File: src/rtl/dm_port_arbiter.sv
// Two-port round-robin arbiter in front of the single-port data RAM.
// Port 0 is the core load/store path and port 1 is the debug/loader path.
// Winner commands are registered onto the RAM pins one cycle after the grant.
// Read data is steered back to the issuing port by a tag pipeline that tracks RAM latency.
module dm_port_arbiter #(
    parameter int unsigned DATA_W = 32,
    parameter int unsigned ADDR_W = 5,
    parameter int unsigned RD_LAT = 1
) (
    input  logic              clk,
    input  logic              rst,

    // Port 0: core load/store
    input  logic              req0,
    input  logic              we0,
    input  logic [ADDR_W-1:0] ad0,
    input  logic [DATA_W-1:0] d0,
    output logic              gnt0,
    output logic              rvalid0,
    output logic [DATA_W-1:0] q0,
    output logic              stall0,

    // Port 1: debug / loader
    input  logic              req1,
    input  logic              we1,
    input  logic [ADDR_W-1:0] ad1,
    input  logic [DATA_W-1:0] d1,
    output logic              gnt1,
    output logic              rvalid1,
    output logic [DATA_W-1:0] q1,

    // RAM side
    output logic              dm_we,
    output logic              dm_re,
    output logic [ADDR_W-1:0] dm_ad,
    output logic [DATA_W-1:0] dm_d,
    input  logic [DATA_W-1:0] dm_q
);

    // rr_last_q holds the most recently granted port; 1 at reset so port 0 wins first.
    logic              rr_last_q, rr_last_d;

    // Selected command for the cycle's winner
    logic              cmd_valid;
    logic              sel_we;
    logic [ADDR_W-1:0] sel_ad;
    logic [DATA_W-1:0] sel_d;

    // Command currently presented on the RAM pins
    logic              dm_we_q, dm_re_q;
    logic [ADDR_W-1:0] dm_ad_q;
    logic [DATA_W-1:0] dm_d_q;
    logic              cmd_port_q;

    // Read-tag pipeline; the last stage lines up with valid dm_q
    logic [RD_LAT-1:0] tag_valid_q, tag_valid_d;
    logic [RD_LAT-1:0] tag_port_q, tag_port_d;
    logic              tag_exit_valid;
    logic              tag_exit_port;

    // Arbitration: a single requester always wins, contention goes to the port not served last.
    // Grants are suppressed while reset is asserted.
    always_comb begin
        gnt0 = 1'b0;
        gnt1 = 1'b0;
        if (rst) begin
            if (req0 && req1) begin
                gnt0 = rr_last_q;
                gnt1 = ~rr_last_q;
            end else begin
                gnt0 = req0;
                gnt1 = req1;
            end
        end
    end

    // Core stall: port 0 is waiting on the RAM this cycle
    always_comb begin
        stall0 = req0 & ~gnt0;
    end

    // Round-robin pointer update and winner command mux
    always_comb begin
        rr_last_d = rr_last_q;
        if (gnt1) begin
            rr_last_d = 1'b1;
        end else if (gnt0) begin
            rr_last_d = 1'b0;
        end

        cmd_valid = gnt0 | gnt1;
        sel_we    = gnt1 ? we1 : we0;
        sel_ad    = gnt1 ? ad1 : ad0;
        sel_d     = gnt1 ? d1  : d0;
    end

    // Arbitration state and RAM pin registers; address/data hold when idle
    always_ff @(posedge clk or negedge rst) begin
        if (!rst) begin
            rr_last_q  <= 1'b1;
            dm_we_q    <= 1'b0;
            dm_re_q    <= 1'b0;
            dm_ad_q    <= '0;
            dm_d_q     <= '0;
            cmd_port_q <= 1'b0;
        end else begin
            rr_last_q  <= rr_last_d;
            dm_we_q    <= cmd_valid & sel_we;
            dm_re_q    <= cmd_valid & ~sel_we;
            if (cmd_valid) begin
                dm_ad_q    <= sel_ad;
                dm_d_q     <= sel_d;
                cmd_port_q <= gnt1;
            end
        end
    end

    // RAM pins are driven straight from registers
    always_comb begin
        dm_we = dm_we_q;
        dm_re = dm_re_q;
        dm_ad = dm_ad_q;
        dm_d  = dm_d_q;
    end

    // Tag shift: a read on the pins enters stage 0 and exits RD_LAT cycles later
    always_comb begin
        tag_valid_d    = tag_valid_q;
        tag_port_d     = tag_port_q;
        tag_valid_d[0] = dm_re_q;
        tag_port_d[0]  = cmd_port_q;
        for (int i = 1; i < int'(RD_LAT); i++) begin
            tag_valid_d[i] = tag_valid_q[i-1];
            tag_port_d[i]  = tag_port_q[i-1];
        end
    end

    // Tag pipeline register; reset drops any in-flight reads
    always_ff @(posedge clk or negedge rst) begin
        if (!rst) begin
            tag_valid_q <= '0;
            tag_port_q  <= '0;
        end else begin
            tag_valid_q <= tag_valid_d;
            tag_port_q  <= tag_port_d;
        end
    end

    // Response routing: dm_q passes through to the owning port only, others see zero
    always_comb begin
        tag_exit_valid = tag_valid_q[RD_LAT-1];
        tag_exit_port  = tag_port_q[RD_LAT-1];
        rvalid0        = tag_exit_valid & ~tag_exit_port;
        rvalid1        = tag_exit_valid & tag_exit_port;
        q0             = rvalid0 ? dm_q : '0;
        q1             = rvalid1 ? dm_q : '0;
    end

endmodule
File: config.mk
export PLATFORM = asap7
export DESIGN_NAME = dm_port_arbiter
export DESIGN_NICKNAME = d
export VERILOG_FILES = /design/src/rtl/dm_port_arbiter.sv
export SDC_FILE = /design/constraint.sdc
export NUM_CORES = 1
export LEC_CHECK = 0
export BUFFER_PORTS_ARGS = -buffer_cell BUFx2_ASAP7_75t_R
export CAP_MARGIN = 25
export CORE_ASPECT_RATIO = 1.1
export CORE_MARGIN = 1
export CORE_UTILIZATION = 42
export CORNER = TC
export DETAILED_ROUTE_END_ITERATION = 16
export PLACE_DENSITY = 0.88
export SETUP_SLACK_MARGIN = 50.0
export SLEW_MARGIN = 40
export SYNTH_ARGS = -nofsm -noshare
export SYNTH_HDL_FRONTEND = slang
export SYNTH_SLANG_ARGS = --single-unit
File: constraint.sdc
# times in ps, capacitances in fF
create_clock -name clk -period 340 [get_ports clk]
set_clock_uncertainty 15 [all_clocks]
set_input_delay 34 -clock clk [delete_from_list [all_inputs] [get_ports clk]]
set_output_delay 34 -clock clk [all_outputs]
set_load 10 [all_outputs]
Word level (Yosys, flattened, before mapping)
Index checks and enable logic that the tools add are counted.
{"block": "totals", "regBits": 43, "word_cells": 31, "inputBits": 112, "output_inout_bits": 108}
{"block": "classes", "bitwise": 10, "reduce_logical": 2, "n_mux": 11}
{"operator": "32-bit two-way mux", "count": 3}
{"operator": "1-bit two-way mux", "count": 7}
{"operator": "1-bit AND", "count": 5}
{"operator": "5-bit two-way mux", "count": 1}
{"operator": "1-bit NOT", "count": 4}
{"operator": "2-bit nonzero test", "count": 1}
{"operator": "1-bit logical AND", "count": 1}
{"operator": "1-bit bitwise OR", "count": 1}

Logic depth before layout (Yosys ltp)
Gate-level depths: netlist (run 1).
{"block": "logic_depth", "depth_word": 6, "depth_mapped": 7, "depth_no_buf": 5}

Worst setup path before layout (run 1)
Ideal clock, no wire load.
{"block": "synth_path", "path_kind": "register to register", "startpoint": "register rr_last_q", "endpoint": "register dm_d_q[10] (netlist: dm_d[10])", "path_slack_ps": 76.8, "path_buffers": 1, "arrival_ps": 239.7, "path_stages_with_launch": 6, "t_required_ps": 316.5, "synth_period_minus_slack_ps": 263.2, "cell_sequence": "DFFASRHQNx1 OAI21x1 INVx2 BUFx2 OR4x1 OA211x2"}
{"block": "synth_via", "elab_chain_cells": 4, "word_cells_on_any_way": 7, "cone_classes": "5 x mux; 2 x bitwise"}
{"element": "start: declaration", "line": "41", "rtl": "logic rr_last_q, rr_last_d;"}
{"element": "start signal: assignment", "line": "107", "rtl": "rr_last_q <= rr_last_d;"}
{"element": "1-bit NOT (*)", "line": "69", "rtl": "gnt1 = ~rr_last_q;"}
{"element": "1-bit two-way mux (*)", "line": "67", "rtl": "if (req0 && req1) begin"}
{"element": "1-bit two-way mux (*)", "line": "66", "rtl": "if (rst) begin"}
{"element": "net gnt1", "line": "28", "rtl": "output logic gnt1,"}
{"element": "32-bit two-way mux or 1-bit bitwise OR (tied branches)", "line": "94, 91"}
{"element": "end signal: assignment", "line": "112", "rtl": "dm_d_q <= sel_d;"}
{"element": "end: declaration", "line": "52", "rtl": "logic [DATA_W-1:0] dm_d_q;"}
Mark *: on every way through the listed nets, which the timed path passes. The rest lies on a longest branch.
A chain may end at the register's enable or synchronous reset.

Worst setup path in the final report (run 1)
{"block": "layout_path", "startpoint": "register tag_valid_q (netlist: tag_exit_valid)", "endpoint": "output q1[12]"}
{"block": "layout_via", "elab_chain_cells": 2}
{"element": "start: declaration", "line": "56", "rtl": "logic [RD_LAT-1:0] tag_valid_q, tag_valid_d;"}
{"element": "start signal: assignment", "line": "144", "rtl": "tag_valid_q <= tag_valid_d;"}
{"element": "1-bit AND", "line": "154", "rtl": "rvalid1 = tag_exit_valid & tag_exit_port;"}
{"element": "32-bit two-way mux", "line": "156", "rtl": "q1 = rvalid1 ? dm_q : '0;"}
{"element": "end: declaration", "line": "30", "rtl": "output logic [DATA_W-1:0] q1,"}
No other way between the ends.

==> results of run 1 <==
-- what timing repair did --
item | 4_1_cts | 5_1_grt
setup buffers | 3 | 0
gates resized for setup | 94 | 19
hold endpoints to repair | 84 | 25
pin swaps | 1 | 1
hold buffers | 47 | 25
cloned | 0 | 2
setup endpoints to repair | 67 | 69
-- layout by cell type, fill, tap and decap left out --
| cell type | count |
|---|---|
| OA211x2 | 39 |
| BUFx2 | 230 |
| NOR2x2 | 1 |
| OAI21x1 | 2 |
| INVx1 | 43 |
| BUFx4f | 33 |
| TIEHIx1 | 43 |
| AND3x1 | 32 |
| NAND2x1 | 38 |
| BUFx10 | 2 |
| AND2x2 | 33 |
| AOI21x1 | 1 |
| BUFx8 | 1 |
| BUFx3 | 40 |
| INVx3 | 1 |
| DFFASRHQNx1 | 43 |
| INVx2 | 2 |
| OR4x1 | 37 |
| OR2x2 | 2 |
| AO21x1 | 1 |
| BUFx6f | 5 |
| INVx5 | 1 |
| AND2x4 | 1 |
| OA21x2 | 1 |
| NOR2x1 | 3 |
-- layer usage --
metal	track usage	routed length (µm)
M2	0.2382	422
M4	0.05295	224
M3	0.2287	683
M7	0	0
M6	0	0
M5	0.04129	71
-- registers in the layout, indices dropped and copies added (netlist names) --
signal and count:
cmd_port_q 1, dm_ad 5, dm_d 32, dm_re 1
dm_we 1, rr_last_q 1, tag_exit_port 1, tag_exit_valid 1
-- kinds of logic (layout without fill, tap and decap cells) --
kind of cell	Yosys count	in the layout	synth area share
AOI/OAI and AO/OA	44	44	0.1295
buffers and inverters	75	358	0.1124
DFF	43	43	0.4147
and+or+nand+nor	147	147	0.3424
other	1	43	0.001113
-- report_power, final --
group / internal, mW / leakage (nW) / total (mW) / switching [mW]
Combinational: 0.111 / 48.9 / 0.309 / 0.198
Sequential: 0.156 / 7.84 / 0.175 / 0.0183
Clock: 0.0383 / 0.964 / 0.0891 / 0.0508
Total: 0.306 / 57.7 / 0.573 / 0.267
-- area by class of cell --
class                   instances  area, µm²  area share
clock buffers                   7     0.7436     0.01117
clock inverters                 1    0.07290    0.001096
inverters                      45      2.041     0.03067
multi-input cells             191      18.60      0.2796
flip-flops and latches         43      16.30      0.2450
well taps                      74      2.158     0.03243
tie cells                      43      1.881     0.02826
repair buffers                304      24.68      0.3709
repair inverters                1    0.05832   0.0008764
-- how the worst max path moves through the flow --
| stage | startpoint | end | slack (ps) | cells past startpoint |
|---|---|---|---|---|
| global route | tag_exit_valid | q1[12] | 35 | 5 |
| detailed placement | rr_last_q | dm_d[29] | 70 | 4 |
| finish | tag_exit_valid | q1[12] | 46 | 5 |
| global placement | rr_last_q | dm_d[2] | 75 | 4 |
| floorplan | rr_last_q | dm_d[10] | 77 | 5 |
| CTS | rr_last_q | gnt1 | 43 | 3 |
-- worst max-delay path: cells and delay by family (launching register included) --
family / cells / cell delay (ps)
buffers and inverters: 3 / 78
and+or+nand+nor: 2 / 40
DFF: 1 / 68
-- per-stage QoR --
| stage | hold slack, ps | std cells | power, mW | area (µm²) |
|---|---|---|---|---|
| after detailed placement | 34.70 | 624 | 0.4579 | 57.75 |
| final | 2.513 | 709 | 0.5729 | 66.54 |
| after global routing | -1.524 | 709 | 0.5873 | 66.54 |
| after floorplan | -7.668 | 352 | 0.3891 | 41.14 |
| after global placement | 34.27 | 624 | 0.4555 | 57.75 |
| after CTS | 0.02940 | 682 | 0.5627 | 64.09 |
==> out/qor.yml, run 1 <==
sta:
  setup_viol: 0
  min_period_ps: 293.6
  fmax_mhz: 3406
  hold_violations: 0
  max_slew_margin: 0.6895
  max_slew.worst_pin.slew_ps: 99.35
  fin_ws_ps: 46.38
  drv_slew: 0
  fin_crit_sh: 0.8636
  setup_tns_ps: 0
  rsz0062_at_grt: "yes"
synth:
  yosys_warnings: 1
  synth_flop_cell: "DFFASRHQNx1"
  syn_area_um2: 39.31
  yosysTopAreaCell: "DFFASRHQNx1"
  synth.distinct_cells: 19
  syn_avg_cell_area_um2: 0.1268
  synthTopCellsByCount: "43 x DFFASRHQNx1, 43 x INVx1, 39 x OA211x2, 38 x NAND2x1, 37 x OR4x1"
  synth-async-reset-ratio: 1.000
  synth_top_area_share: 0.4147
  yosysSeqAreaShare: 0.4147
  ys_ff_latch: 43
  synthTopCellsByArea: "DFFASRHQNx1 41%, OA211x2 12%, OR4x1 9.6%, NAND2x1 8.5%, AND2x2 7.3%"
  postSynthCellCount: 310
clock_network:
  cts.sinks: 43
  cts_root_buffer: "BUFx2"
  cts_htree_levels: 2
  path_clk_slew_ps: 43
  cts_inserted_buffers: 5
  clock_latency_ps: 58
  cts_tree: "built"
  clockBufferDepth: 2
min_path:
  hold_depth: 3
  hp-start: "d1[26]"
  min_to: "dm_d[26]"
  holdCritPathClass: "in -> reg"
final_layout:
  syn2layout_area_growth_pct: 69.29
  diodes: 0
  finish.net_count: 746
  utilization: 0.7256
  drive_above_1_share: 0.6173
  nFillCells: 416
drt:
  drt_iter0_drc: 79
  drc: 0
  wire_per_inst_um: 1.976
  drt-total-wl_um: 1401
  dr_total_vias: 4426
  ant_nets: 0
  drtPass1Iterations: 3
  routed_via_density: 6.243
critical_path:
  r2r_start: "rr_last_q"
  reg2regPathDepth: 4
  cp_max_fo: 13
  cp_slowest_cell: "DFFASRHQNx1"
  critPathMaxStageDelay_ps: 68
  regToRegEndpoint: "dm_we"
  cp.required_ps: 291
  critPathLaunchType: "flop"
  path_cells: "BUFx3 -> NOR2x2 -> BUFx6f -> AND2x2 -> BUFx4f"
  r2r_slack_ps: 78
  critical_path_class: "reg -> out"
  worstPathArrival_ps: 245
  crit_path_end_kind: "primary output"
pwr:
  powerDensity_mw_per_mm2: 8609
  ir_drop_mv: 2.927
  p_leak_nw: 57.70
floorplanning:
  coreArea_um2: 91.71
  start_util: 0.4286
  io_pins: 220
  die-area_um2: 136.3
  row_count: 37
  die_w_um: 11.22
  die_h_um: 12.15
place:
  place.gp.congestion: 0.5532
  dp_slack_ps: 70.34
  portBuffers: 219
  dpl.hpwl_um: 944.8
global_route:
  overflow: 0
  grt_max_degree: 40
  grt_use_total: 0.1142
  grt_pass1_wl_um: 2025
  grt_pass1_vias: 4175
status:
  outcome: "finished clean"
flow_run:
  maxCapViolations: 0
No activity file was read; power rests on OpenSTA's default activity.
==> run 2: changes to the inputs <==
--- a/config.mk
+++ b/config.mk
@@ -5,14 +5,15 @@
 export SDC_FILE = /design/constraint.sdc
 export NUM_CORES = 1
 export LEC_CHECK = 0
-export BUFFER_PORTS_ARGS = -buffer_cell BUFx2_ASAP7_75t_R
+export ABC_CLOCK_PERIOD_IN_PS = 340
 export CAP_MARGIN = 25
 export CORE_ASPECT_RATIO = 1.1
 export CORE_MARGIN = 1
 export CORE_UTILIZATION = 42
 export CORNER = TC
 export DETAILED_ROUTE_END_ITERATION = 16
-export PLACE_DENSITY = 0.88
+export DONT_BUFFER_PORTS = 1
+export PLACE_DENSITY = 0.67
 export SETUP_SLACK_MARGIN = 50.0
 export SLEW_MARGIN = 40
 export SYNTH_ARGS = -nofsm -noshare
==> out/qor.yml, run 2 (same netlist as run 1, synthesis figures left out) <==
sta:
  setup_viol: 0  # unchanged
  fin_crit_sh: 0.8503  # -0.01328
  fmax_mhz: 3459  # +1.6%
  hold_violations: 0  # unchanged
  min_period_ps: 289.1  # -4.514 ps
  rsz0062_at_grt: "yes"
  setup_tns_ps: 0  # unchanged
  max_slew_margin: 0.5469  # -0.1426
  drv_slew: 0  # unchanged
  max_slew.worst_pin.slew_ps: 145.0  # +45.64 ps
pwr:
  powerDensity_mw_per_mm2: 9366  # +8.8%
  ir_drop_mv: 3.007  # +2.7%
  switchingPower_mw: 0.2561  # -4.0%
  power.internal_mw: 0.2813  # -8.1%
  pwr-share-seq: 0.326  # +0.021
  p_leak_nw: 45.94  # -20%
  p_comb_frac: 0.518  # -0.022
  finalPower_mw: 0.5374  # -6.2%
  p_sw_frac: 0.4765  # +0.01089
  pwr-share-clk: 0.157  # +0.002
critical_path:
  path_cells: "OAI21x1 -> INVx5 -> BUFx6f -> OR4x1 -> OA211x2 -> BUFx2"
  cp_slowest_cell: "DFFASRHQNx1"
  cp.required_ps: 378  # +87 ps
  critPathLaunchType: "flop"
  cp_max_fo: 15  # +2
  crit_path_end_kind: "flop"
  critPathMaxStageDelay_ps: 84  # +16 ps
  critical_path_class: "reg -> reg"
  worstPathArrival_ps: 327  # +82 ps
global_route:
  grt_use_total: 0.09946  # -0.01478
  grt_max_degree: 45  # +13%
  grt_pass1_vias: 3490  # -16%
  grt_pass1_wl_um: 1726  # -15%
  overflow: 0  # unchanged
drt:
  drt-total-wl_um: 1253  # -11%
  drtPass1Iterations: 4  # +1
  dr_total_vias: 3666  # -17%
  drt_iter0_drc: 37  # -53%
  ant_nets: 0  # unchanged
  drc: 0  # unchanged
  wire_per_inst_um: 2.378  # +20%
  routed_via_density: 6.956  # +11%
final_layout:
  finish.net_count: 565  # -24%
  diodes: 0  # unchanged
  layout_common_cells: "113 x BUFx2, 43 x INVx1, 43 x DFFASRHQNx1, 43 x TIEHIx1, 39 x OA211x2"
  largest_reg_flops: 32  # unchanged
  nFillCells: 430  # +3.4%
  final_common_cell: "BUFx2"
  syn2layout_area_growth_pct: 45.96
  drive_above_1_share: 0.5342  # -0.08311
  regArea_um2: 16.30  # unchanged
  multi_input_area_um2: 24.26  # +30%
clock_network:
  cts_inserted_buffers: 5  # unchanged
  path_clk_slew_ps: 40  # -4 ps
  cts_tree: "built"
  cts.sinks: 43  # unchanged
  clock_latency_ps: 56  # -2 ps
  cts_htree_levels: 2  # unchanged
  cts_root_buffer: "BUFx2"
  clockBufferDepth: 2  # unchanged
floorplanning:
  row_count: 37  # unchanged
  io_pins: 220  # unchanged
  coreArea_um2: 91.71  # unchanged
  die_h_um: 12.15  # unchanged
  die-area_um2: 136.3  # unchanged
  die_w_um: 11.22  # unchanged
  start_util: 0.4286  # unchanged
min_path:
  holdCritPathClass: "in -> reg"
status:
  outcome: "finished clean"
place:
  dpl.hpwl_um: 792.1  # -16%
  portBuffers: 0  # -100%
  place.gp.congestion: 0.5458  # -1.3%
flow_run:
  maxCapViolations: 0  # unchanged
==> run 2: changes by cell type in the layout (fill, tap and decap cells not counted) <==
cell    delta
BUFx2    -117
BUFx3     -35
AND2x2    -33
AND2x4    +33
AND3x1    -32
AND3x4    +32
BUFx4f    -30
BUFx10     +3
BUFx6f     -2
INVx2      -1
==> run 2: worst paths after layout <==
path / from / to / slack [ps] / depth (start not counted)
setup / recovery: rr_last_q / dm_d[0] / 51 / 6
hold / removal: d1[26] / dm_d[26] / 5 / 3
setup reg to reg: rr_last_q / dm_d[0] / 51 / 6
hold reg to reg: cmd_port_q / tag_exit_port / 40 / 1
max in group asynchronous: rst / rr_last_q / 230 / 3
min in group asynchronous: rst / dm_d[23] / 11 / 3
==> run 2: metrics by stage <==
step                hold slack [ps]  instances  cell area [µm²]    util  setup WS, ps
floorplan                    -7.668        352            41.14       -         76.79
global placement             -1.409        405            41.67  0.4544         73.14
detailed placement           -1.529        408            42.22  0.4604         69.54
CTS                           1.220        507            50.75  0.5534         40.83
global route                -0.2588        527            57.37  0.6256         48.63
finish                        4.703        527            57.37  0.6256         50.89
==> run 2: power by group through the flow <==
| stage | Sequential [mW] | Combinational, mW | Clock, mW |
|---|---|---|---|
| 6_report | 0.175 | 0.278 | 0.0841 |
| 5_1_grt | 0.177 | 0.286 | 0.0889 |
| 4_1_cts | 0.175 | 0.257 | 0.0853 |
| 3_5_place_dp | 0.179 | 0.220 | 0 |
| 3_3_place_gp | 0.178 | 0.217 | 0 |
| 2_1_floorplan | 0.176 | 0.213 | 0 |
==> run 2: layout make-up <==
type | instances | area share
multi-input cells | 191 | 0.4229
flip-flops and latches | 43 | 0.2841
repair buffers | 123 | 0.1728
well taps | 74 | 0.03761
inverters | 45 | 0.03558
tie cells | 43 | 0.03278
clock buffers | 7 | 0.01296
repair inverters | 1 | 0.001271
==> run 2: repair_timing <==
| action | 4_1_cts | 5_1_grt |
|---|---|---|
| cloned | 1 | 0 |
| setup buffers | 0 | 2 |
| setup endpoints to repair | 51 | 80 |
| hold buffers | 91 | 18 |
| pin swaps | 1 | 3 |
| resized for setup | 45 | 77 |
| hold endpoints to repair | 84 | 34 |
==> run 2: critical path, delay by kind of cell, from the launching register on <==
family | cells | cell delay, ps
AO/OA/AOI/OAI | 2 | 84
buffers and inverters | 3 | 58
flip-flops | 1 | 84
AND/OR/NAND/NOR | 1 | 40
==> run 2: metal layers <==
metal / vias to the layer above / routed length (µm) / GRT usage
M5: 0 / 103 / 0.05335
M1: 1284 / - / -
M7: - / 0 / 0
M2: 1865 / 366 / 0.1884
M3: 414 / 557 / 0.1932
M4: 103 / 225 / 0.05713
M6: 0 / 0 / 0
==> run 3: changes to the inputs <==
--- a/config.mk
+++ b/config.mk
@@ -13,7 +13,6 @@
 export CORNER = TC
 export DETAILED_ROUTE_END_ITERATION = 16
 export DONT_BUFFER_PORTS = 1
-export PLACE_DENSITY = 0.67
 export SETUP_SLACK_MARGIN = 50.0
 export SLEW_MARGIN = 40
 export SYNTH_ARGS = -nofsm -noshare
==> out/qor.yml, run 3 (same netlist as run 1, synthesis figures left out) <==
status:
  outcome: "finished clean"
drt:
  drc: 0  # unchanged
  routed_via_density: 6.797  # -2.3%
  drt_iter0_drc: 61  # +65%
  wire_per_inst_um: 2.306  # -3.0%
  drtPass1Iterations: 4  # unchanged
  ant_nets: 0  # unchanged
  drt-total-wl_um: 1227  # -2.1%
  dr_total_vias: 3616  # -1.4%
place:
  place.gp.congestion: 0.5736  # +5.1%
  dpl_cell_area_um2: 41.87  # -0.83%
  dpl.hpwl_um: 787.6  # -0.57%
  portBuffers: 0  # unchanged
sta:
  rsz0062_at_grt: "yes"
  max_slew.worst_pin.slew_ps: 111.2  # -33.82 ps
  setup_tns_ps: 0  # unchanged
  hold_violations: 0  # unchanged
  drv_slew: 0  # unchanged
  whs_ps: 4.384  # -0.3183 ps
  fin_crit_sh: 0.8386  # -0.01174
  fmax_mhz: 3507  # +1.4%
  setup_viol: 0  # unchanged
  min_period_ps: 285.1  # -3.992 ps
  max_slew_margin: 0.6526  # +0.1057
floorplanning:
  row_count: 37  # unchanged
  start_util: 0.4286  # unchanged
  die_h_um: 12.15  # unchanged
  die-area_um2: 136.3  # unchanged
  die_w_um: 11.22  # unchanged
  coreArea_um2: 91.71  # unchanged
  io_pins: 220  # unchanged
pwr:
  p_leak_nw: 45.43  # -1.1%
  powerDensity_mw_per_mm2: 9287  # -0.85%
  ir_drop_mv: 2.823  # -6.1%
min_path:
  holdCritPathClass: "in -> reg"
clock_network:
  cts_inserted_buffers: 5  # unchanged
  cts_tree: "built"
  cts_root_buffer: "BUFx2"
  clockBufferDepth: 2  # unchanged
  cts_htree_levels: 2  # unchanged
  clock_latency_ps: 55  # about the same
  path_clk_slew_ps: 38  # about the same
  cts.sinks: 43  # unchanged
global_route:
  overflow: 0  # unchanged
  grt_use_total: 0.1011  # +0.001616
  grt_pass1_vias: 3568  # +2.2%
  grt_max_degree: 45  # unchanged
  grt_pass1_wl_um: 1774  # +2.8%
final_layout:
  diodes: 0  # unchanged
  final_common_cell: "BUFx2"
  layout_common_cells: "119 x BUFx2, 43 x DFFASRHQNx1, 43 x TIEHIx1"
  largest_reg_flops: 32  # unchanged
  drive_above_1_share: 0.5415  # +0.007268
  syn2layout_area_growth_pct: 45.84  # about the same
  utilization: 0.6251  # about the same
  final_area_um2: 57.33  # about the same
  finish.net_count: 569  # +0.71%
critical_path:
  cp.required_ps: 291  # -87 ps
  critPathMaxStageDelay_ps: 83  # about the same
  cp_max_fo: 19  # +4
  path_cells: "OAI21x1 -> INVx5 -> BUFx4f"
  critical_path_class: "reg -> out"
  cp_slowest_cell: "DFFASRHQNx1"
  crit_path_end_kind: "primary output"
  critPathLaunchType: "flop"
  worstPathArrival_ps: 236  # -91 ps
flow_run:
  maxCapViolations: 0  # unchanged
-- run 3: changes by cell type in the layout (fill, tap and decap cells not counted), sizes merged --
cell	change
BUF	+5
-- run 3: layout make-up --
class                   count  area (µm²)
clock buffers               8      0.7873
fillers                   442       34.38
inverters                  45       2.070
multi-input cells         191       24.26
flip-flops and latches     43       16.30
well taps                  74       2.158
tie cells                  43       1.881
repair buffers            127       9.812
repair inverters            1     0.05832
-- run 3: repair_timing --
action / 4_1_cts / 5_1_grt
endpoints found under the hold margin: 84 / 51
setup endpoints to repair: 54 / 68
cloned: 1 / 0
pin swaps: 1 / 2
resized for setup: 75 / 40
setup buffers: 2 / 1
hold buffers: 101 / 13
-- run 3: per-layer routing --
layer | track usage | up-vias | wire, µm
M7 | 0 | - | 0
M6 | 0 | 0 | 0
M5 | 0.05546 | 0 | 103
M4 | 0.05025 | 101 | 190
M3 | 0.1934 | 362 | 548
M2 | 0.2012 | 1860 | 384
M1 | - | 1293 | -
-- run 3: power by group --
part / internal (mW) / switching (mW)
registers: 0.156 / 0.0184
logic: 0.0833 / 0.188
clock network: 0.0375 / 0.0483
-- run 3: worst paths after layout --
| kind | start | end | slack, ps | depth (start not counted) |
|---|---|---|---|---|
| worst max-delay path | rr_last_q | gnt1 | 55 | 3 |
| worst min-delay path | d1[5] | dm_d[5] | 4 | 3 |
| worst max register to register | rr_last_q | dm_re | 57 | 6 |
| worst min register to register | cmd_port_q | tag_exit_port | 37 | 1 |
| max in group asynchronous | rst | dm_d[15] | 208 | 5 |
| min in group asynchronous | rst | dm_re | 9 | 4 |
-- run 3: stage by stage --
stage	std cells	power (mW)	setup WS, ps
after CTS	518	0.5227	39.22
after floorplan	352	0.3891	76.79
final	532	0.5324	54.88
after global placement	406	0.3960	71.76
after detailed placement	406	0.3970	65.05
after global routing	532	0.5475	44.61
-- run 3: critical path, delay by kind of cell, from the launching register on --
kind	cells	cell delay, ps
buffers and inverters	2	59
AOI/OAI and AO/OA	1	36
DFF	1	83
